The PDK used here is IHP SG13G2 with a modified .lib file: the timing, capacitance and power values were changed, while the .lef, .gds and wire RC files are unchanged. All results below are for the modified .lib, and differ from what the original PDK gives.

## src/rtl/id_decode_latch_if.sv

```systemverilog
// ---------------------------------------------------------------------------
// id_decode_latch_if
//
// Bundles the IF/ID-side handshake (in_valid/in_ready/npc/instr/flush) and the
// ID/EX-side registered outputs (out_valid/out_ready, decoded fields, bubble
// counter) of id_decode_latch into one interface.
//
// Modports:
//   slave  - the decode latch itself (consumes npc/instr, drives the fields)
//   master - the environment around it (fetch side plus ID/EX consumer)
//
// Optional: when BRANCH_TARGET_EN is defined, a branch_target signal is added.
// Parameters must match the ones given to id_decode_latch.
// ---------------------------------------------------------------------------
interface id_decode_latch_if #(
    parameter int DATA_W = 32,
    parameter int CNT_W  = 16
);
    // IF/ID side
    logic              in_valid;
    logic              in_ready;
    logic [DATA_W-1:0] npc;
    logic [DATA_W-1:0] instr;
    logic              flush;

    // ID/EX side
    logic              out_ready;
    logic              out_valid;
    logic [DATA_W-1:0] npc_out;
    logic [5:0]        opcode_out;
    logic [4:0]        rs_out;
    logic [4:0]        rt_out;
    logic [4:0]        rd_out;
    logic [4:0]        shamt_out;
    logic [5:0]        funct_out;
    logic [DATA_W-1:0] imm_out;
    logic [CNT_W-1:0]  bubble_cnt;
`ifdef BRANCH_TARGET_EN
    logic [DATA_W-1:0] branch_target;
`endif

    modport slave (
`ifdef BRANCH_TARGET_EN
        output branch_target,
`endif
        input  in_valid, npc, instr, flush, out_ready,
        output in_ready, out_valid, npc_out, opcode_out, rs_out, rt_out,
               rd_out, shamt_out, funct_out, imm_out, bubble_cnt
    );

    modport master (
`ifdef BRANCH_TARGET_EN
        input  branch_target,
`endif
        output in_valid, npc, instr, flush, out_ready,
        input  in_ready, out_valid, npc_out, opcode_out, rs_out, rt_out,
               rd_out, shamt_out, funct_out, imm_out, bubble_cnt
    );

endinterface

```

## src/rtl/id_decode_latch.sv

```systemverilog
// ---------------------------------------------------------------------------
// id_decode_latch
//
// Decode-side consumer of the IF/ID pipeline register. Accepts npc/instr under
// a valid/ready handshake, splits the instruction into MIPS fields, sign-
// extends the immediate and registers everything into the ID/EX boundary.
// When the instruction currently held is a load whose rt feeds the incoming
// instruction, one NOP bubble is issued instead and fetch is back-pressured.
//
// Ports:
//   clk    - rising-edge clock
//   reset  - asynchronous, active-low reset (all state cleared while 0)
//   bus    - id_decode_latch_if.slave:
//              in_valid/in_ready/npc/instr/flush   (IF/ID side)
//              out_valid/out_ready/npc_out/opcode_out/rs_out/rt_out/rd_out/
//              shamt_out/funct_out/imm_out/bubble_cnt (ID/EX side)
//
// Parameters:
//   DATA_W    - width of npc, instr, npc_out, imm_out (>= 16)
//   LW_OPCODE - opcode treated as a load for hazard detection
//   CNT_W     - width of the saturating bubble counter
//
// Optional feature (macro BRANCH_TARGET_EN): adds bus.branch_target, the
// registered value npc + (sign-extended imm << 2), wrapping modulo 2^DATA_W,
// zeroed on reset, bubble and flush.
// ---------------------------------------------------------------------------
module id_decode_latch #(
    parameter int          DATA_W    = 32,
    parameter logic [5:0]  LW_OPCODE = 6'h23,
    parameter int          CNT_W     = 16
) (
    input  logic              clk,
    input  logic              reset,
    id_decode_latch_if.slave  bus
);

    typedef enum logic [1:0] {
        ST_EMPTY  = 2'd0,
        ST_HOLD   = 2'd1,
        ST_BUBBLE = 2'd2
    } state_t;

    // -----------------------------------------------------------------------
    // Registered state and outputs
    // -----------------------------------------------------------------------
    state_t            state_reg;
    logic              out_valid_reg;
    logic [DATA_W-1:0] npc_reg;
    logic [5:0]        opcode_reg;
    logic [4:0]        rs_reg;
    logic [4:0]        rt_reg;
    logic [4:0]        rd_reg;
    logic [4:0]        shamt_reg;
    logic [5:0]        funct_reg;
    logic [DATA_W-1:0] imm_reg;
    logic [CNT_W-1:0]  cnt_reg;
`ifdef BRANCH_TARGET_EN
    logic [DATA_W-1:0] target_reg;
    logic [DATA_W-1:0] target_next;
`endif

    // -----------------------------------------------------------------------
    // Field split of the incoming IF/ID instruction
    // -----------------------------------------------------------------------
    logic [5:0]        in_opcode;
    logic [4:0]        in_rs;
    logic [4:0]        in_rt;
    logic [4:0]        in_rd;
    logic [4:0]        in_shamt;
    logic [5:0]        in_funct;
    logic [DATA_W-1:0] imm_ext;

    assign in_opcode = bus.instr[31:26];
    assign in_rs     = bus.instr[25:21];
    assign in_rt     = bus.instr[20:16];
    assign in_rd     = bus.instr[15:11];
    assign in_shamt  = bus.instr[10:6];
    assign in_funct  = bus.instr[5:0];

    // Sign extension: low half passes through, every upper bit copies bit 15.
    assign imm_ext[15:0] = bus.instr[15:0];
    generate
        for (genvar gi = 16; gi < DATA_W; gi++) begin : g_sext
            assign imm_ext[gi] = bus.instr[15];
        end
    endgenerate

`ifdef BRANCH_TARGET_EN
    // Plain DATA_W-bit add: carries out of the top bit are dropped (wraps).
    assign target_next = bus.npc + (imm_ext << 2);
`endif

    // -----------------------------------------------------------------------
    // Handshake and load-use hazard
    // -----------------------------------------------------------------------
    logic rt_is_source;   // incoming instruction reads its rt field
    logic hz;             // held load feeds the incoming instruction
    logic adv;            // output register may take a new value
    logic in_ready_int;
    logic accept;
    logic bubble;
    logic cnt_full;

    // R-type, beq, bne and sw read rt as a source; other formats write it.
    assign rt_is_source = (in_opcode == 6'h00) || (in_opcode == 6'h04) ||
                          (in_opcode == 6'h05) || (in_opcode == 6'h2B);

    // Only a real held instruction can be a load; a held NOP never is.
    assign hz = (state_reg == ST_HOLD) && out_valid_reg &&
                (opcode_reg == LW_OPCODE) && (rt_reg != 5'd0) &&
                ((rt_reg == in_rs) || ((rt_reg == in_rt) && rt_is_source));

    assign adv          = !out_valid_reg || bus.out_ready;
    // Deliberately independent of in_valid so fetch can rely on it.
    assign in_ready_int = adv && !hz && !bus.flush;
    assign accept       = bus.in_valid && in_ready_int;
    assign bubble       = bus.in_valid && adv && hz && !bus.flush;
    assign cnt_full     = &cnt_reg;

    // -----------------------------------------------------------------------
    // State machine with registered outputs
    // -----------------------------------------------------------------------
    always_ff @(posedge clk or negedge reset) begin
        if (!reset) begin
            state_reg     <= ST_EMPTY;
            out_valid_reg <= 1'b0;
            npc_reg       <= '0;
            opcode_reg    <= '0;
            rs_reg        <= '0;
            rt_reg        <= '0;
            rd_reg        <= '0;
            shamt_reg     <= '0;
            funct_reg     <= '0;
            imm_reg       <= '0;
            cnt_reg       <= '0;
`ifdef BRANCH_TARGET_EN
            target_reg    <= '0;
`endif
        end else if (bus.flush) begin
            // Squash wins even when the consumer is stalled.
            state_reg     <= ST_EMPTY;
            out_valid_reg <= 1'b0;
            npc_reg       <= '0;
            opcode_reg    <= '0;
            rs_reg        <= '0;
            rt_reg        <= '0;
            rd_reg        <= '0;
            shamt_reg     <= '0;
            funct_reg     <= '0;
            imm_reg       <= '0;
`ifdef BRANCH_TARGET_EN
            target_reg    <= '0;
`endif
        end else if (adv) begin
            if (accept) begin
                state_reg     <= ST_HOLD;
                out_valid_reg <= 1'b1;
                npc_reg       <= bus.npc;
                opcode_reg    <= in_opcode;
                rs_reg        <= in_rs;
                rt_reg        <= in_rt;
                rd_reg        <= in_rd;
                shamt_reg     <= in_shamt;
                funct_reg     <= in_funct;
                imm_reg       <= imm_ext;
`ifdef BRANCH_TARGET_EN
                target_reg    <= target_next;
`endif
            end else if (bubble) begin
                // All-zero word is sll $0,$0,0: a NOP that is not a load, so
                // the stalled instruction is accepted on the next advance.
                state_reg     <= ST_BUBBLE;
                out_valid_reg <= 1'b1;
                npc_reg       <= '0;
                opcode_reg    <= '0;
                rs_reg        <= '0;
                rt_reg        <= '0;
                rd_reg        <= '0;
                shamt_reg     <= '0;
                funct_reg     <= '0;
                imm_reg       <= '0;
`ifdef BRANCH_TARGET_EN
                target_reg    <= '0;
`endif
                if (!cnt_full) begin
                    cnt_reg <= cnt_reg + 1'b1;
                end
            end else begin
                // Drained with nothing new: fields keep their stale values.
                state_reg     <= ST_EMPTY;
                out_valid_reg <= 1'b0;
            end
        end
    end

    // -----------------------------------------------------------------------
    // Output drive
    // -----------------------------------------------------------------------
    assign bus.in_ready   = in_ready_int;
    assign bus.out_valid  = out_valid_reg;
    assign bus.npc_out    = npc_reg;
    assign bus.opcode_out = opcode_reg;
    assign bus.rs_out     = rs_reg;
    assign bus.rt_out     = rt_reg;
    assign bus.rd_out     = rd_reg;
    assign bus.shamt_out  = shamt_reg;
    assign bus.funct_out  = funct_reg;
    assign bus.imm_out    = imm_reg;
    assign bus.bubble_cnt = cnt_reg;
`ifdef BRANCH_TARGET_EN
    assign bus.branch_target = target_reg;
`endif

endmodule

```

## src/flat_wrapper.sv

```systemverilog
// flat-port wrapper written by rule: the top's interface ports become plain ports
module id_decode_latch_flat 
#(
    parameter int          DATA_W    = 32,
    parameter logic [5:0]  LW_OPCODE = 6'h23,
    parameter int          CNT_W     = 16
)
  (clk, reset, bus_in_valid, bus_npc, bus_instr, bus_flush, bus_out_ready, bus_in_ready, bus_out_valid, bus_npc_out, bus_opcode_out, bus_rs_out, bus_rt_out, bus_rd_out, bus_shamt_out, bus_funct_out, bus_imm_out, bus_bubble_cnt);
  id_decode_latch_if #(.DATA_W(DATA_W), .CNT_W(CNT_W)) bus_i ();
  input  logic clk;
  input  logic reset;
  input wire logic [$bits(bus_i.in_valid)-1:0] bus_in_valid;
  input wire logic [$bits(bus_i.npc)-1:0] bus_npc;
  input wire logic [$bits(bus_i.instr)-1:0] bus_instr;
  input wire logic [$bits(bus_i.flush)-1:0] bus_flush;
  input wire logic [$bits(bus_i.out_ready)-1:0] bus_out_ready;
  output wire logic [$bits(bus_i.in_ready)-1:0] bus_in_ready;
  output wire logic [$bits(bus_i.out_valid)-1:0] bus_out_valid;
  output wire logic [$bits(bus_i.npc_out)-1:0] bus_npc_out;
  output wire logic [$bits(bus_i.opcode_out)-1:0] bus_opcode_out;
  output wire logic [$bits(bus_i.rs_out)-1:0] bus_rs_out;
  output wire logic [$bits(bus_i.rt_out)-1:0] bus_rt_out;
  output wire logic [$bits(bus_i.rd_out)-1:0] bus_rd_out;
  output wire logic [$bits(bus_i.shamt_out)-1:0] bus_shamt_out;
  output wire logic [$bits(bus_i.funct_out)-1:0] bus_funct_out;
  output wire logic [$bits(bus_i.imm_out)-1:0] bus_imm_out;
  output wire logic [$bits(bus_i.bubble_cnt)-1:0] bus_bubble_cnt;
  assign bus_i.in_valid = bus_in_valid;
  assign bus_i.npc = bus_npc;
  assign bus_i.instr = bus_instr;
  assign bus_i.flush = bus_flush;
  assign bus_i.out_ready = bus_out_ready;
  assign bus_in_ready = bus_i.in_ready;
  assign bus_out_valid = bus_i.out_valid;
  assign bus_npc_out = bus_i.npc_out;
  assign bus_opcode_out = bus_i.opcode_out;
  assign bus_rs_out = bus_i.rs_out;
  assign bus_rt_out = bus_i.rt_out;
  assign bus_rd_out = bus_i.rd_out;
  assign bus_shamt_out = bus_i.shamt_out;
  assign bus_funct_out = bus_i.funct_out;
  assign bus_imm_out = bus_i.imm_out;
  assign bus_bubble_cnt = bus_i.bubble_cnt;
  id_decode_latch #(.DATA_W(DATA_W), .LW_OPCODE(LW_OPCODE), .CNT_W(CNT_W)) u_core (.clk(clk), .reset(reset), .bus(bus_i));
endmodule
```

## config.mk

```make
export PLATFORM = ihp-sg13g2
export DESIGN_NAME = id_decode_latch_flat
export DESIGN_NICKNAME = d
export VERILOG_FILES = /design/src/rtl/id_decode_latch_if.sv /design/src/rtl/id_decode_latch.sv /design/src/flat_wrapper.sv
export SDC_FILE = /design/constraint.sdc
export NUM_CORES = 1
export LEC_CHECK = 0
export BUFFER_PORTS_ARGS = -buffer_cell sg13g2_buf_2
export CAP_MARGIN = 5
export CORE_MARGIN = 22
export CORE_UTILIZATION = 44
export CTS_BUF_LIST = sg13g2_buf_16
export DETAILED_ROUTE_END_ITERATION = 10
export LIB_FILES = /design/modified/sg13g2_stdcell_typ_1p20V_25C.lib
export PLACE_DENSITY = 0.78
export SETUP_SLACK_MARGIN = 0.02
export SYNTH_ARGS = -nofsm -noshare
export SYNTH_HDL_FRONTEND = slang
export SYNTH_SLANG_ARGS = --single-unit
```

## constraint.sdc

```tcl
create_clock -name clk -period 1.2 [get_ports clk]
set_input_delay 0.24 -clock clk [delete_from_list [all_inputs] [get_ports clk]]
set_output_delay 0.24 -clock clk [all_outputs]
set_load 0.005 [all_outputs]
```

## ihp-sg13g2_excerpts/config.mk

```make
# From ihp-sg13g2/config.mk (excerpt)
# The design's config.mk overrides what is set with ?=.
export DONT_USE_CELLS += \
sg13g2_lgcp_1 \
sg13g2_sighold \
sg13g2_slgcp_1 \
sg13g2_dfrbp_2
export IO_PLACER_V ?= Metal2
export IO_PLACER_H ?= Metal3
export CORE_MARGIN ?= 17.5
export PLACE_DENSITY ?= 0.65
export MIN_ROUTING_LAYER    ?= Metal2
export MAX_ROUTING_LAYER    ?= Metal5
```

## ihp-sg13g2_excerpts/tech.lef

```lef
# From ihp-sg13g2/lef/sg13g2_tech.lef (excerpt)
LAYER Metal1
  TYPE ROUTING ;
  DIRECTION HORIZONTAL ;
  PITCH 0.42 ;
  WIDTH 0.16 ;
END Metal1
LAYER Metal2
  TYPE ROUTING ;
  DIRECTION VERTICAL ;
  PITCH 0.48 ;
  WIDTH 0.20 ;
END Metal2
LAYER Metal3
  TYPE ROUTING ;
  DIRECTION HORIZONTAL ;
  PITCH 0.42 ;
  WIDTH 0.20 ;
END Metal3
LAYER Metal4
  TYPE ROUTING ;
  DIRECTION VERTICAL ;
  PITCH 0.48 ;
  WIDTH 0.20 ;
END Metal4
LAYER Metal5
  TYPE ROUTING ;
  DIRECTION HORIZONTAL ;
  PITCH 0.42 ;
  WIDTH 0.20 ;
END Metal5
# From ihp-sg13g2/lef/sg13g2_stdcell.lef (excerpt)
SITE CoreSite
  CLASS CORE ;
  SIZE 0.48 BY 3.78 ;
END CoreSite
```

## ihp-sg13g2_excerpts/setRC.tcl

```tcl
# From ihp-sg13g2/setRC.tcl (excerpt)
# kohm/um and pF/um, for estimates until the routed wires are extracted.
set_layer_rc -layer Metal2 -resistance 2.53519E-03 -capacitance 1.69121E-04
set_layer_rc -layer Metal3 -resistance 1.54329E-03 -capacitance 1.82832E-04
set_layer_rc -layer Metal4 -resistance 6.31424E-04 -capacitance 1.66454E-04
set_layer_rc -layer Metal5 -resistance 6.84051E-04 -capacitance 8.57431E-05
set_wire_rc -signal -resistance 2.07259E-03 -capacitance 1.73072E-04
set_wire_rc -clock -resistance 2.48603E-03 -capacitance 1.44812E-04
```

## ihp-sg13g2_excerpts/modified/cells.lib

```liberty
/* Modified .lib (not the original IHP SG13G2 values) */
/* Excerpt of the modified library that the flow read. It holds, for a selection of cell families,
   the type with the most instances after synthesis of run 1. It also covers part of the worst setup
   path after synthesis of run 1. Some of that path's arcs have their delay table, with only the
   index points near the path's slews and loads. Where several tables fit an arc's edges, the
   slowest sets its delay; tables that set no delay on this path are left out. The other tables are
   samples, cut to their first index points. Everything else is left out. */
/* /design/modified/sg13g2_stdcell_typ_1p20V_25C.lib (modified) */
library (sg13g2_stdcell_typ_1p20V_25C) {
  delay_model : table_lookup;
  capacitive_load_unit (1,pf);
  leakage_power_unit : "1pW";
  time_unit : "1ns";
  voltage_unit : "1V";
  nom_voltage : 1.2;
  power_lut_template (POWER_7x7ds1) {
    variable_1 : input_transition_time;
    variable_2 : total_output_net_capacitance;
  }
  lu_table_template (TIMING_DELAY_7x7ds1) {
    variable_1 : input_net_transition;
    variable_2 : total_output_net_capacitance;
  }
  power_lut_template (passive_POWER_7x1ds1) {
    variable_1 : input_transition_time;
  }
  cell (sg13g2_a21o_2) {
    area : 14.5152;
    pin (X) {
      direction : "output";
      function : "((A1*A2)+B1)";
      timing () {
        related_pin : "A2";
        timing_sense : positive_unate;
        timing_type : combinational;
        when : "!B1";
        cell_fall (TIMING_DELAY_7x7ds1) {
          index_1 ("0.0186, 0.0966");
          index_2 ("0.001, 0.0468");
          values ( \
            "0.120659, 0.194966", \
            "0.151435, 0.2258" \
          );
        }
      }
    }
    pin (A1) {
      direction : "input";
      capacitance : 0.00263784;
    }
    pin (A2) {
      direction : "input";
      capacitance : 0.00263207;
    }
    pin (B1) {
      direction : "input";
      capacitance : 0.00250116;
    }
  }
  cell (sg13g2_a21oi_1) {
    area : 9.072;
    cell_leakage_power : 97.3055;
    pin (Y) {
      direction : "output";
      function : "!((A1*A2)+B1)";
    }
    pin (A1) {
      direction : "input";
      capacitance : 0.00274267;
    }
    pin (A2) {
      direction : "input";
      capacitance : 0.00277504;
    }
    pin (B1) {
      direction : "input";
      capacitance : 0.00261924;
    }
  }
  cell (sg13g2_and4_1) {
    area : 14.5152;
    cell_leakage_power : 249.131;
    pin (X) {
      direction : "output";
      function : "(A*B*C*D)";
      timing () {
        related_pin : "A";
        timing_sense : positive_unate;
        timing_type : combinational;
        cell_rise (TIMING_DELAY_7x7ds1) {
          index_1 ("0.0186, 0.0966, 0.174");
          index_2 ("0.001, 0.0234");
          values ( \
            "0.119472, 0.206483", \
            "0.151053, 0.238784", \
            "0.176846, 0.26554" \
          );
        }
      }
    }
    pin (A) {
      direction : "input";
      capacitance : 0.00227498;
    }
    pin (B) {
      direction : "input";
      capacitance : 0.00239596;
    }
    pin (C) {
      direction : "input";
      capacitance : 0.00239154;
    }
    pin (D) {
      direction : "input";
      capacitance : 0.00239918;
    }
  }
  cell (sg13g2_buf_1) {
    area : 7.2576;
    cell_leakage_power : 98.1821;
    pin (X) {
      direction : "output";
      function : "A";
    }
    pin (A) {
      direction : "input";
      capacitance : 0.0026029;
    }
  }
  cell (sg13g2_buf_8) {
    area : 23.5872;
    pin (X) {
      direction : "output";
      function : "A";
      timing () {
        related_pin : "A";
        timing_sense : positive_unate;
        timing_type : combinational;
        cell_fall (TIMING_DELAY_7x7ds1) {
          index_1 ("0.0186, 0.0966, 0.174");
          index_2 ("0.001, 0.1872");
          values ( \
            "0.0561063, 0.11444", \
            "0.0891762, 0.148586", \
            "0.111194, 0.17253" \
          );
        }
      }
    }
    pin (A) {
      direction : "input";
      capacitance : 0.00985065;
    }
  }
  cell (sg13g2_dfrbpq_1) {
    area : 48.9888;
    cell_leakage_power : 490.095;
    pin (Q) {
      direction : "output";
      function : "IQ";
      timing () {
        related_pin : "CLK";
        timing_sense : non_unate;
        timing_type : rising_edge;
        cell_rise (TIMING_DELAY_7x7ds1) {
          index_1 ("0.0186, 0.0966, 0.174");
          index_2 ("0.001, 0.0234, 0.039");
          values ( \
            "0.207895, 0.294669, 0.35228", \
            "0.257864, 0.345404, 0.403168", \
            "0.292004, 0.379383, 0.437132" \
          );
        }
      }
    }
    pin (CLK) {
      direction : "input";
      capacitance : 0.00274198;
      internal_power () {
        rise_power (passive_POWER_7x1ds1) {
          index_1 ("0.0186, 0.0966");
          values ( \
            "0.00574434, 0.00554346" \
          );
        }
      }
    }
    pin (D) {
      direction : "input";
      capacitance : 0.00140542;
    }
    pin (RESET_B) {
      direction : "input";
      capacitance : 0.00503579;
    }
    ff (IQ,IQN) {
      clear : "RESET_B'";
      clocked_on : "CLK";
      next_state : "D";
    }
  }
  cell (sg13g2_inv_1) {
    area : 5.4432;
    cell_leakage_power : 69.3035;
    pin (Y) {
      direction : "output";
      function : "!(A)";
      timing () {
        related_pin : "A";
        timing_sense : negative_unate;
        timing_type : combinational;
        cell_rise (TIMING_DELAY_7x7ds1) {
          index_1 ("0.0186, 0.0966");
          index_2 ("0.001, 0.0234, 0.039");
          values ( \
            "0.0197421, 0.081501, 0.123012", \
            "0.0382401, 0.122284, 0.165448" \
          );
        }
      }
    }
    pin (A) {
      direction : "input";
      capacitance : 0.00324022;
    }
  }
  cell (sg13g2_mux2_1) {
    area : 18.144;
    cell_leakage_power : 295.607;
    pin (X) {
      direction : "output";
      function : "(!S*A0)+(S*A1)";
      timing () {
        related_pin : "A0";
        timing_sense : positive_unate;
        timing_type : combinational;
        cell_rise (TIMING_DELAY_7x7ds1) {
          index_1 ("0.0186, 0.0966");
          index_2 ("0.001, 0.0234, 0.039");
          values ( \
            "0.0699862, 0.132546, 0.171869", \
            "0.101446, 0.1643, 0.203709" \
          );
        }
      }
    }
    pin (A0) {
      direction : "input";
      capacitance : 0.00280836;
    }
    pin (A1) {
      direction : "input";
      capacitance : 0.00291346;
    }
    pin (S) {
      direction : "input";
      capacitance : 0.00510081;
    }
  }
  cell (sg13g2_nand2_1) {
    area : 7.2576;
    cell_leakage_power : 128.368;
    pin (Y) {
      direction : "output";
      function : "!(A*B)";
      internal_power () {
        related_pin : "B";
        rise_power (POWER_7x7ds1) {
          index_1 ("0.0186, 0.0966, 0.174");
          index_2 ("0.001, 0.0234, 0.039");
          values ( \
            "0.00120843, 0.00129983, 0.00128454", \
            "0.00111393, 0.0012155, 0.00121872", \
            "0.001186, 0.0011773, 0.00120029" \
          );
        }
      }
    }
    pin (A) {
      direction : "input";
      capacitance : 0.00352083;
    }
    pin (B) {
      direction : "input";
      capacitance : 0.00363331;
    }
  }
  cell (sg13g2_nand4_1) {
    area : 10.8864;
    pin (Y) {
      direction : "output";
      function : "!(A*B*C*D)";
      timing () {
        related_pin : "C";
        timing_sense : negative_unate;
        timing_type : combinational;
        cell_fall (TIMING_DELAY_7x7ds1) {
          index_1 ("0.0186, 0.0966, 0.174, 0.3294");
          index_2 ("0.001, 0.0234");
          values ( \
            "0.0752302, 0.244258", \
            "0.099598, 0.272747", \
            "0.116625, 0.297511", \
            "0.141775, 0.341991" \
          );
        }
      }
    }
    pin (A) {
      direction : "input";
      capacitance : 0.00350266;
    }
    pin (B) {
      direction : "input";
      capacitance : 0.00367261;
    }
    pin (C) {
      direction : "input";
      capacitance : 0.00369547;
    }
    pin (D) {
      direction : "input";
      capacitance : 0.00365919;
    }
  }
  cell (sg13g2_nor3_1) {
    area : 9.072;
    cell_leakage_power : 95.0841;
    pin (Y) {
      direction : "output";
      function : "!(A+B+C)";
    }
    pin (A) {
      direction : "input";
      capacitance : 0.00301098;
    }
    pin (B) {
      direction : "input";
      capacitance : 0.00302226;
    }
    pin (C) {
      direction : "input";
      capacitance : 0.00289876;
    }
  }
  cell (sg13g2_nor4_2) {
    area : 21.7728;
    pin (Y) {
      direction : "output";
      function : "!(A+B+C+D)";
      timing () {
        related_pin : "B";
        timing_sense : negative_unate;
        timing_type : combinational;
        cell_rise (TIMING_DELAY_7x7ds1) {
          index_1 ("0.0186, 0.0966");
          index_2 ("0.001, 0.0468");
          values ( \
            "0.12449, 0.446015", \
            "0.154173, 0.477252" \
          );
        }
      }
    }
    pin (A) {
      direction : "input";
      capacitance : 0.00575888;
    }
    pin (B) {
      direction : "input";
      capacitance : 0.00571716;
    }
    pin (C) {
      direction : "input";
      capacitance : 0.00567206;
    }
    pin (D) {
      direction : "input";
      capacitance : 0.00553397;
    }
  }
  cell (sg13g2_o21ai_1) {
    area : 9.072;
    cell_leakage_power : 121.574;
    pin (Y) {
      direction : "output";
      function : "!((A1+A2)*B1)";
      timing () {
        related_pin : "A1";
        timing_sense : negative_unate;
        timing_type : combinational;
        cell_rise (TIMING_DELAY_7x7ds1) {
          index_1 ("0.0186, 0.0966");
          index_2 ("0.001, 0.0234, 0.039");
          values ( \
            "0.0721888, 0.241517, 0.357463", \
            "0.102976, 0.276515, 0.392766" \
          );
        }
      }
      internal_power () {
        related_pin : "B1";
        rise_power (POWER_7x7ds1) {
          index_1 ("0.0186, 0.0966");
          index_2 ("0.001, 0.0234, 0.039");
          values ( \
            "0.000880331, 0.00114729, 0.00114333", \
            "0.000800608, 0.0010246, 0.00104486" \
          );
        }
      }
    }
    pin (A1) {
      direction : "input";
      capacitance : 0.00370871;
    }
    pin (A2) {
      direction : "input";
      capacitance : 0.00367466;
    }
    pin (B1) {
      direction : "input";
      capacitance : 0.00353059;
    }
  }
  cell (sg13g2_or3_1) {
    area : 12.7008;
    cell_leakage_power : 190.2;
    pin (X) {
      direction : "output";
      function : "(A+B+C)";
      timing () {
        related_pin : "B";
        timing_sense : positive_unate;
        timing_type : combinational;
        cell_fall (TIMING_DELAY_7x7ds1) {
          index_1 ("0.0186, 0.0966, 0.174");
          index_2 ("0.001, 0.0234");
          values ( \
            "0.111453, 0.176692", \
            "0.135957, 0.201428", \
            "0.154137, 0.220985" \
          );
        }
      }
    }
    pin (A) {
      direction : "input";
      capacitance : 0.00225698;
    }
    pin (B) {
      direction : "input";
      capacitance : 0.00219904;
    }
    pin (C) {
      direction : "input";
      capacitance : 0.00209068;
    }
  }
  cell (sg13g2_xnor2_1) {
    area : 14.5152;
    cell_leakage_power : 206.453;
    pin (Y) {
      direction : "output";
      function : "!(A^B)";
      timing () {
        related_pin : "A";
        timing_sense : positive_unate;
        timing_type : combinational;
        when : "B";
        cell_rise (TIMING_DELAY_7x7ds1) {
          index_1 ("0.0966, 0.174");
          index_2 ("0.001, 0.0234");
          values ( \
            "0.135083, 0.224735", \
            "0.162636, 0.253733" \
          );
        }
      }
    }
    pin (A) {
      direction : "input";
      capacitance : 0.00460987;
    }
    pin (B) {
      direction : "input";
      capacitance : 0.00417241;
    }
  }
}
```

(results with the modified .lib)
# [After elaboration in Yosys (flattened, before gate mapping)]
# Index checks and enable logic that the tools add are counted.
[classes] n_eq_ne=7 mux=35 bitwise_logic=3 add_sub_neg=1 n_reduce_logical=26
[op_table] operator="2-to-1 mux 32 bit" count=7
[op_table] operator="2-to-1 mux 5 bit" count=13
[op_table] operator="2-to-1 mux 6 bit" count=7
[op_table] operator="adder 16 x 1 -> 16 bit, second input constant" count=1
[op_table] operator="AND reduction 16 bit" count=1
[op_table] operator="== test 6 x 3 -> 1 bit, second input constant" count=2
[op_table] operator="== test 6 bit, second input constant" count=2
[op_table] operator="logical AND 1 bit" count=11
[op_table] operator="== test 5 bit" count=2
[op_table] operator="2-to-1 mux 2 bit" count=4
[op_table] operator="logical NOT 6 bit" count=1
[op_table] operator="logical OR 1 bit" count=5
[op_table] operator="AND reduction 5 bit" count=1
[op_table] operator="nonzero test 5 bit" count=1
[op_table] operator="2-to-1 mux 1 bit" count=4
[op_table] operator="logical NOT 1 bit" count=3
[op_table] operator="inverter 1 bit" count=3
[op_table] operator="nonzero test 3 bit" count=1
[op_table] operator="== test 2 x 1 -> 1 bit, second input constant" count=1
[op_table] operator="AND reduction 2 bit" count=1
[op_table] operator="nonzero test 2 bit" count=1
[word_totals] word_cells=83 reg_bits=115 out_inout_bits=114 input_bits=69

# [Depth between registers and ports, before layout]
# Gate-level depths: netlist of run 1.
[depth] ltp_word=14 depth_mapped=8 depth_no_buf=6

# [Least setup slack after synthesis of run 1]
# No wires, ideal clock.
[synth_timing] kind="register to register" from="register u_core.rt_reg[2], in the netlist u_core.bus.rt_out[2]" to="register u_core.cnt_reg[10], in the netlist u_core.bus.bubble_cnt[10]" arrival_ps=1222 setup_ps=179 stages_incl_launch_ff=8 slack_ps=-201 required_time_ps=1021 period_less_slack_ps=1401 n_path_buf=1 path_cell_list="dfrbpq_1 > xnor2_1 > nand4_1 > or3_1 > a21o_2 > buf_8 > nor4_2 > xnor2_1"
[synth_between] elab_chain_len=10 word_cells_on_any_way=15 cone_classes="eq/ne: 2; bitwise: 1; reduce/logical: 12"
[synth_rtl] item="from (decl)" line="id_decode_latch.sv:51" text="logic [4:0] rt_reg;"
[synth_rtl] item="from (signal assigned)" line="id_decode_latch.sv:161" text="rt_reg <= in_rt;"
[synth_rtl] item="== test 5 bit" line="id_decode_latch.sv:111" text="((rt_reg == in_rs) || ((rt_reg == in_rt) && rt_is_source));"
[synth_rtl] item="logical AND 1 bit" line="id_decode_latch.sv:111"
[synth_rtl] item="logical OR 1 bit" line="id_decode_latch.sv:111"
[synth_rtl] item="logical AND 1 bit *" line="id_decode_latch.sv:110" text="(opcode_reg == LW_OPCODE) && (rt_reg != 5'd0) &&"
[synth_rtl] item="logical NOT 1 bit" line="id_decode_latch.sv:115" text="assign in_ready_int = adv && !hz && !bus.flush;"
[synth_rtl] item="logical AND 1 bit (2 in a row)" line="id_decode_latch.sv:115"
[synth_rtl] item="logical AND 1 bit" line="id_decode_latch.sv:116" text="assign accept = bus.in_valid && in_ready_int;"
[synth_rtl] item="inverter 1 bit (no source line)"
[synth_rtl] item="AND reduction 5 bit (no source line) *"
[synth_rtl] item="to (signal assigned)" line="id_decode_latch.sv:186" text="cnt_reg <= cnt_reg + 1'b1;"
[synth_rtl] item="to (decl)" line="id_decode_latch.sv:56" text="logic [CNT_W-1:0] cnt_reg;"
# Every way passes the cells marked *; elsewhere a longest branch is shown, timed or not.
# A chain may end at the register's enable or synchronous reset.

# [Final worst setup path of run 1]
[layout_timing] from="register u_core.rt_reg[3], in the netlist u_core.bus.rt_out[3]" to="output bus_in_ready"
[layout_between] elab_chain_len=7 word_cells_on_any_way=10 cone_classes="eq/ne: 2; reduce/logical: 8"
[layout_rtl] item="== test 5 bit" line="id_decode_latch.sv:111"
[layout_rtl] item="logical AND 1 bit" line="id_decode_latch.sv:111"
[layout_rtl] item="logical OR 1 bit" line="id_decode_latch.sv:111"
[layout_rtl] item="logical AND 1 bit *" line="id_decode_latch.sv:110"
[layout_rtl] item="logical NOT 1 bit *" line="id_decode_latch.sv:115"
[layout_rtl] item="logical AND 1 bit * (2 in a row)" line="id_decode_latch.sv:115"
[layout_rtl] item="to (decl)" line="flat_wrapper.sv:17" text="output wire logic [$bits(bus_i.in_ready)-1:0] bus_in_ready;"
# Marked as above.

# [Use of the excerpt's cells after synthesis of run 1]
[synth_cells_by_type] lib_cell="dfrbpq_1" count=83 total_area_um2=4066.1
[synth_cells_by_type] lib_cell="nand2_1" count=73 total_area_um2=529.8
[synth_cells_by_type] lib_cell="inv_1" count=73 total_area_um2=397.4
[synth_cells_by_type] lib_cell="o21ai_1" count=65 total_area_um2=589.7
[synth_cells_by_type] lib_cell="buf_1" count=40 total_area_um2=290.3
[synth_cells_by_type] lib_cell="xnor2_1" count=16 total_area_um2=232.2
[synth_cells_by_type] lib_cell="nor3_1" count=10 total_area_um2=90.7
[synth_cells_by_type] lib_cell="nand4_1" count=9 total_area_um2=98.0
[synth_cells_by_type] lib_cell="a21oi_1" count=3 total_area_um2=27.2
[synth_cells_by_type] lib_cell="nor4_2" count=2 total_area_um2=43.5
[synth_cells_by_type] lib_cell="mux2_1" count=2 total_area_um2=36.3
[synth_cells_by_type] lib_cell="and4_1" count=2 total_area_um2=29.0
[synth_cells_by_type] lib_cell="or3_1" count=2 total_area_um2=25.4
[synth_cells_by_type] lib_cell="buf_8" count=1 total_area_um2=23.6
[synth_cells_by_type] lib_cell="a21o_2" count=1 total_area_um2=14.5
[synth_cells_by_type] lib_cell="other types (15)" count=48 total_area_um2=520.7
[synth_cells_by_type] lib_cell="all cells" count=430 total_area_um2=7014.4

# [Slew, load and delay along the worst setup path after synthesis of run 1]
# No wires, ideal clock.
[synth_launch] kind="register to register" launch_clock_arrival_ns=0.0000
[synth_arcs] lib_cell="dfrbpq_1" pins="CLK->Q" edge_in_out="rise->rise" in_slew_ns=0.0000 load_pF=0.0206 cell_delay_ns=0.2718
[synth_arcs] lib_cell="xnor2_1" pins="A->Y" edge_in_out="rise->rise" in_slew_ns=0.1230 load_pF=0.0077 cell_delay_ns=0.1713
[synth_arcs] lib_cell="nand4_1" pins="C->Y" edge_in_out="rise->fall" in_slew_ns=0.1312 load_pF=0.0022 cell_delay_ns=0.1164
[synth_arcs] lib_cell="or3_1" pins="B->X" edge_in_out="fall->fall" in_slew_ns=0.0752 load_pF=0.0053 cell_delay_ns=0.1419
[synth_arcs] lib_cell="a21o_2" pins="A2->X" edge_in_out="fall->fall" in_slew_ns=0.0360 load_pF=0.0162 cell_delay_ns=0.1521
[synth_arcs] lib_cell="buf_8" pins="A->X" edge_in_out="fall->fall" in_slew_ns=0.0485 load_pF=0.0328 cell_delay_ns=0.0788
[synth_arcs] lib_cell="nor4_2" pins="B->Y" edge_in_out="fall->rise" in_slew_ns=0.0256 load_pF=0.0042 cell_delay_ns=0.1496
[synth_arcs] lib_cell="xnor2_1" pins="B->Y" edge_in_out="rise->rise" in_slew_ns=0.1199 load_pF=0.0014 cell_delay_ns=0.1404
[synth_capture] arrival_ns=1.2223 required_time_ns=1.0212 slack_ns=-0.2011

(results with the modified .lib)
==> impl_metrics.toml, run 1 <==
[timing]
fmaxAchievable_mhz = 597.6
fanout_violations = 1
timing.max_slew.rel_slack_pct = 89.52
layout_worst_path_cycle_share_pct = 139.4
rsz_0062_raised_after_global_routing = "yes"
setup_viol = 83
finalMaxSlewViolations = 0
hold_viol_final = 0
final.setup_skew_ns = 0.01251
setup_slack_ns = -0.4733
min_cycle_time_layout_ns = 1.673
worst_max_slew_pin_slew_ns = 0.2629

[clock_tree]
number_of_h_tree_levels = 4
cts-hold-fix-buffers = 0
clk_transition_reported_paths_ns = 0.02
numCtsBuffers = 17
clkLatencyLatePin_ns = 0.20
clk_path_buf_depth = 2
cts_tree = "built"
cts_root_buffer = "buf_16"
cts.sink_count = 83

[grt]
antenna_found_initial = 0
grt_util_all_layers_pct = 8.727
largest_net_degree_at_the_start_of_global_routing = 17
grt_first_pass_wirelength_um = 27990
via_count_of_the_first_global_routing_pass = 3869
globalRoute.totalOverflow = 0

[die]
start_util_pct = 44.71
placeableCoreArea_um2 = 15690
num_rows = 33
dieArea_um2 = 28990
nWellTaps = 0
die-height_um = 170.3
io_pins = 183
dieWidth_um = 170.3

[yosys]
post_synth.cell_area_avg_um2 = 16.31
synthDominantAreaCellType = "dfrbpq_1"
netlist_instances = 430
synth_sequential_area_ratio_pct = 57.97
synth.net_count = 499
synth_cell_type_count = 30
synth.top_cells.by_area = "dfrbpq_1, o21ai_1, nand2_1"
synth_area_um2 = 7014
post-synth-top-area-fraction_pct = 57.97
yosysWarnings = 1
ys_ff_latch = 83

[worst_setup_path]
worst-endpoint-arrival_ns = 1.43
worst_setup_path_end_kind = "output port"
slowest_delay_ns = 0.25
critPathMaxFanout = 3
setup.worst_path.start_class = "flip-flop"
worst-endpoint-required_ns = 0.96
timing.critical_path.mode_cell = "buf_1"
crit_type = "flip-flop to output port"
path_cells = "buf_1 > xor2_1 > nor2_2 > nand4_1 > buf_1 > buf_1 > a21oi_2 > buf_2 > nor2_2 > buf_2"
worst_path_max_delay_cell = "dfrbpq_2"

[run_status]
violated_checks = "fanout limit, setup timing"
status = "complete, but fails checks"

[placed_design]
dpl_worst_slack_ns = -0.3668
gp_congestion = 0.5782
place.detailed.hpwl_um = 15070
io_buffer_count = 182

[pwr]
total_power_uw = 5378
power.leakage_uw = 0.3650
power.ir.vdd_worst_v = 0.01825
pwr_density_cell_nw_per_um2 = 493.7

[finish]
area_growth_syn_to_layout_pct = 55.30
final_nets = 787
insertedDiodeCount = 0
proportion_of_layout_cells_with_a_drive_suffix_above_1_pct = 38.30
largest_register_ff_count = 32

[flow_run]
timing.max_cap.violations = 0

[detailed_routing]
detail_route.iter0.violations = 228
routed_wire_length_per_instance_um = 26.62
ant_nets = 0
vias_per_cell = 5.224
vias = 3819
drt-total-wl_um = 19460
drt_first_pass_iters = 4
route.detailed.drc = 0

[worst_hold_path]
type_of_the_worst_min_delay_path = "input pin to flip-flop"
[placed cells by master (no fill, tap or decap), drive strengths merged, types with 2 or more instances in the layout]
| cell | count |
|---|---|
| a21oi | 3 |
| mux2 | 2 |
| nor4 | 5 |
| dfrbpq | 83 |
| nand3 | 7 |
| a21o | 2 |
| nor3 | 11 |
| nand2 | 73 |
| and4 | 2 |
| inv | 88 |
| or3 | 2 |
| o21ai | 65 |
| xor2 | 8 |
| xnor2 | 16 |
| nor2 | 9 |
| buf | 334 |
| nand4 | 9 |
| nand2b | 6 |
[synthesized netlist by cell type (all sizes together)]
cell and number:
xor2 8, nand2b 6, a21oi 3, nor4 5, and2 1, o21ai 65, and4 2, nand3 7
nor2 9, a22oi 1, or3 2, or4 1, nand4 9, nand2 73, and3 1, inv 73
xnor2 16, or2 1, dfrbpq 83, buf 48, mux2 2, nor3 11, a21o 2, nand3b 1
[layout make-up]
type	count	area (um^2)
Clock buffer	17	771.1
Clock inverter	15	81.65
Fill cell	720	4794
Inverter	73	397.4
Multi-Input combinational cell	226	2264
Sequential cell	83	4090
Timing Repair Buffer	317	3290
[worst max-delay path: cells and delay by family, from the launching register on]
kind / cells / cell delay (ns)
buffers and inverters: 5 / 0.41
and+or+nand+nor: 3 / 0.36
DFF: 1 / 0.25
xor gates and xnor gates: 1 / 0.15
AOI/OAI and AO/OA: 1 / 0.06
[what timing repair did]
| item | 4_1_cts | 5_1_grt |
|---|---|---|
| endpoints found under the setup margin | 83 | 83 |
| setup buffers | 13 | 17 |
| pin swaps | 25 | 36 |
| gates resized for setup | 23 | 16 |
[cells by family (layout without fill, tap and decap cells)]
| family | count (synthesis) | in the layout | share of synthesized area (%) |
|---|---|---|---|
| AND/OR/NAND/NOR | 129 | 129 | 15.78 |
| buffers and inverters | 121 | 422 | 11.43 |
| flip-flops | 83 | 83 | 57.97 |
| AO/OA/AOI/OAI | 71 | 71 | 9.337 |
| XOR/XNOR | 24 | 24 | 4.966 |
| multiplexers | 2 | 2 | 0.5173 |
[report_power, final]
| group | total (uW) | switching, uW | internal, uW |
|---|---|---|---|
| clock | 2680 | 973 | 1710 |
| combinational | 618 | 327 | 291 |
| sequential | 2080 | 55.0 | 2020 |
[path summary, 6_finish.rpt]
kind                                              from                         to  slack, ns  depth (start not counted)
worst max-delay path              u_core.bus.rt_out[3]               bus_in_ready      -0.47                         10
worst min-delay path                     bus_instr[15]     u_core.bus.imm_out[30]       0.23                          3
worst max register to register    u_core.bus.rt_out[3]  u_core.bus.bubble_cnt[10]      -0.45                          8
worst min register to register  u_core.bus.npc_out[29]     u_core.bus.npc_out[29]       0.36                          2
max in group asynchronous                        reset    u_core.bus.funct_out[4]       0.45                          3
min in group asynchronous                        reset     u_core.bus.npc_out[31]       0.43                          2
[layer usage]
layer | GRT usage [%] | vias up | wire length (um)
Metal1 | - | 1994 | -
Metal2 | 23.64 | 1720 | 11320
Metal3 | 12.49 | 105 | 7633
Metal4 | 0.1577 | 0 | 501
Metal5 | 0 | - | 0
[stage by stage]
stage	cell area [um^2]	hold slack [ns]	cells	setup TNS (ns)	util [%]
floorplan	7279	0.3034	430	-1.964	-
global placement	9449	0.3484	672	-14.59	60.24
detailed placement	9449	0.3530	672	-23.07	60.24
CTS	10630	0.2041	717	-22.16	67.79
global route	10890	0.2111	731	-34.96	69.44
finish	10890	0.2277	731	-31.23	69.44
No activity file was read; power rests on OpenSTA's default activity.
==> inputs of run 2 (changes only) <==
Settings changed: SKIP_LAST_GASP set to 1.
(results with the modified .lib)
==> run 2 against run 1 <==
Global-route usage unchanged; largest cell class unchanged; critical endpoint unchanged; critical path depth did not move; via count shrank 0.21%; sequential power barely moved; the flow still finishes with violations (fanout limit, setup timing).
==> impl_metrics.toml, run 2 (synthesis gave the netlist of run 1 again) <==
[run_status]
status = "complete, but fails checks"
violated_checks = "fanout limit, setup timing"

[timing]
rsz_0062_raised_after_global_routing = "yes"
finalMaxSlewViolations = 0
fmaxAchievable_mhz = 598.1
setup_slack_ns = -0.4720
hold_viol_final = 0
timing.max_slew.rel_slack_pct = 89.41
setup_viol = 83
min_cycle_time_layout_ns = 1.672
hold-worst-slack_ns = 0.2277
fanout_violations = 1
layout_worst_path_cycle_share_pct = 139.3
worst_max_slew_pin_slew_ns = 0.2655
final.setup_skew_ns = 0.01260

[finish]
mostFrequentLayoutCell = "buf_2"
fillers = 719
insertedDiodeCount = 0
final_nets = 787
most-common-layout-cells = "buf_2, buf_1, inv_1, nand2_1, dfrbpq_1"
area_growth_syn_to_layout_pct = 55.28
multi_input_comb_area_um2 = 2264
register_area_um2 = 4090
largest_register_ff_count = 32
proportion_of_layout_cells_with_a_drive_suffix_above_1_pct = 38.17

[clock_tree]
clk_transition_reported_paths_ns = 0.02
number_of_h_tree_levels = 4
cts.sink_count = 83
clkLatencyLatePin_ns = 0.20
numCtsBuffers = 17
clk_path_buf_depth = 2
cts_root_buffer = "buf_16"
cts-hold-fix-buffers = 0
cts_tree = "built"

[grt]
largest_net_degree_at_the_start_of_global_routing = 17
globalRoute.totalOverflow = 0
grt_first_pass_wirelength_um = 27990
grt_util_all_layers_pct = 8.727
antenna_found_initial = 0
via_count_of_the_first_global_routing_pass = 3869

[flow_run]
timing.max_cap.violations = 0

[detailed_routing]
drt-total-wl_um = 19470
drt_first_pass_iters = 4
vias = 3811
vias_per_cell = 5.213
detail_route.iter0.violations = 229
route.detailed.drc = 0
routed_wire_length_per_instance_um = 26.63
ant_nets = 0

[worst_setup_path]
setup.worst_path.start_class = "flip-flop"
worst_setup_path_end_kind = "output port"
critPathMaxFanout = 3
crit_type = "flip-flop to output port"
r2r_slack_ns = -0.45
worst-endpoint-arrival_ns = 1.43
worst-endpoint-required_ns = 0.96

[die]
io_pins = 183
dieWidth_um = 170.3
placeableCoreArea_um2 = 15690
die-height_um = 170.3
dieArea_um2 = 28990
start_util_pct = 44.71
nWellTaps = 0
num_rows = 33

[pwr]
pwr_density_cell_nw_per_um2 = 493.8
total_power_uw = 5378
p_comb_share_pct = 11.5
power.ir.vdd_worst_v = 0.01825
power.leakage_uw = 0.3653
p_switching_uw = 1356
switch_share_pct = 25.21
intPower_uw = 4022
power.share.clock_pct = 49.9
seqPwrFrac_pct = 38.6

[placed_design]
io_buffer_count = 182
gp_congestion = 0.5782
place.detailed.hpwl_um = 15070

[worst_hold_path]
type_of_the_worst_min_delay_path = "input pin to flip-flop"
==> run 2: what timing repair did <==
item	CTS	global route
setup buffers	13	17
setup endpoints to repair	83	83
gates resized for setup	23	15
pin swaps	25	36
==> run 2: through the flow <==
step / cell area, um^2 / setup TNS, ns / std cells / worst slack (ns) / util, %
2_1_floorplan: 7279 / -1.964 / 430 / -0.1033 / -
3_3_place_gp: 9449 / -14.59 / 672 / -0.2176 / 60.24
3_5_place_dp: 9449 / -23.07 / 672 / -0.3668 / 60.24
4_1_cts: 10630 / -22.16 / 717 / -0.3488 / 67.79
5_1_grt: 10890 / -34.97 / 731 / -0.5237 / 69.43
6_report: 10890 / -31.18 / 731 / -0.4720 / 69.43
==> run 2: worst paths after layout <==
path                                         from                        end  depth (start not counted)
max                          u_core.bus.rt_out[3]               bus_in_ready                         10
min                                 bus_instr[15]     u_core.bus.imm_out[30]                          3
max reg2reg                  u_core.bus.rt_out[3]  u_core.bus.bubble_cnt[10]                          8
min reg2reg                u_core.bus.npc_out[29]     u_core.bus.npc_out[29]                          2
max in group asynchronous                   reset    u_core.bus.funct_out[4]                          3
min in group asynchronous                   reset     u_core.bus.npc_out[31]                          2
==> run 2: critical path, cell delays in order (launching register included) <==
cell	delay (ns)
dfrbpq_2	0.25
buf_1	0.08
xor2_1	0.15
nor2_2	0.13
nand4_1	0.19
buf_1	0.11
buf_1	0.07
a21oi_2	0.06
buf_2	0.08
nor2_2	0.04
buf_2	0.07
==> run 2: per-layer routing <==
metal	GRT usage, %	up-vias	routed length, um
Metal3	12.49	99	7638
Metal4	0.1577	0	452
Metal1	-	1993	-
Metal5	0	-	0
Metal2	23.64	1719	11380
==> run 2: power groups by stage <==
stage	combinational, uW	clock, uW	sequential, uW
after floorplan	186	0	2090
after global placement	516	0	2090
after detailed placement	536	0	2090
after CTS	582	2730	2080
after global routing	675	2830	2090
final	618	2680	2080
==> run 2: layout make-up <==
class | count | area share (%)
clock buffers | 17 | 7.080
clock inverters | 15 | 0.7496
inverters | 73 | 3.648
multi-input cells | 226 | 20.79
flip-flops and latches | 83 | 37.55
repair buffers | 317 | 30.19
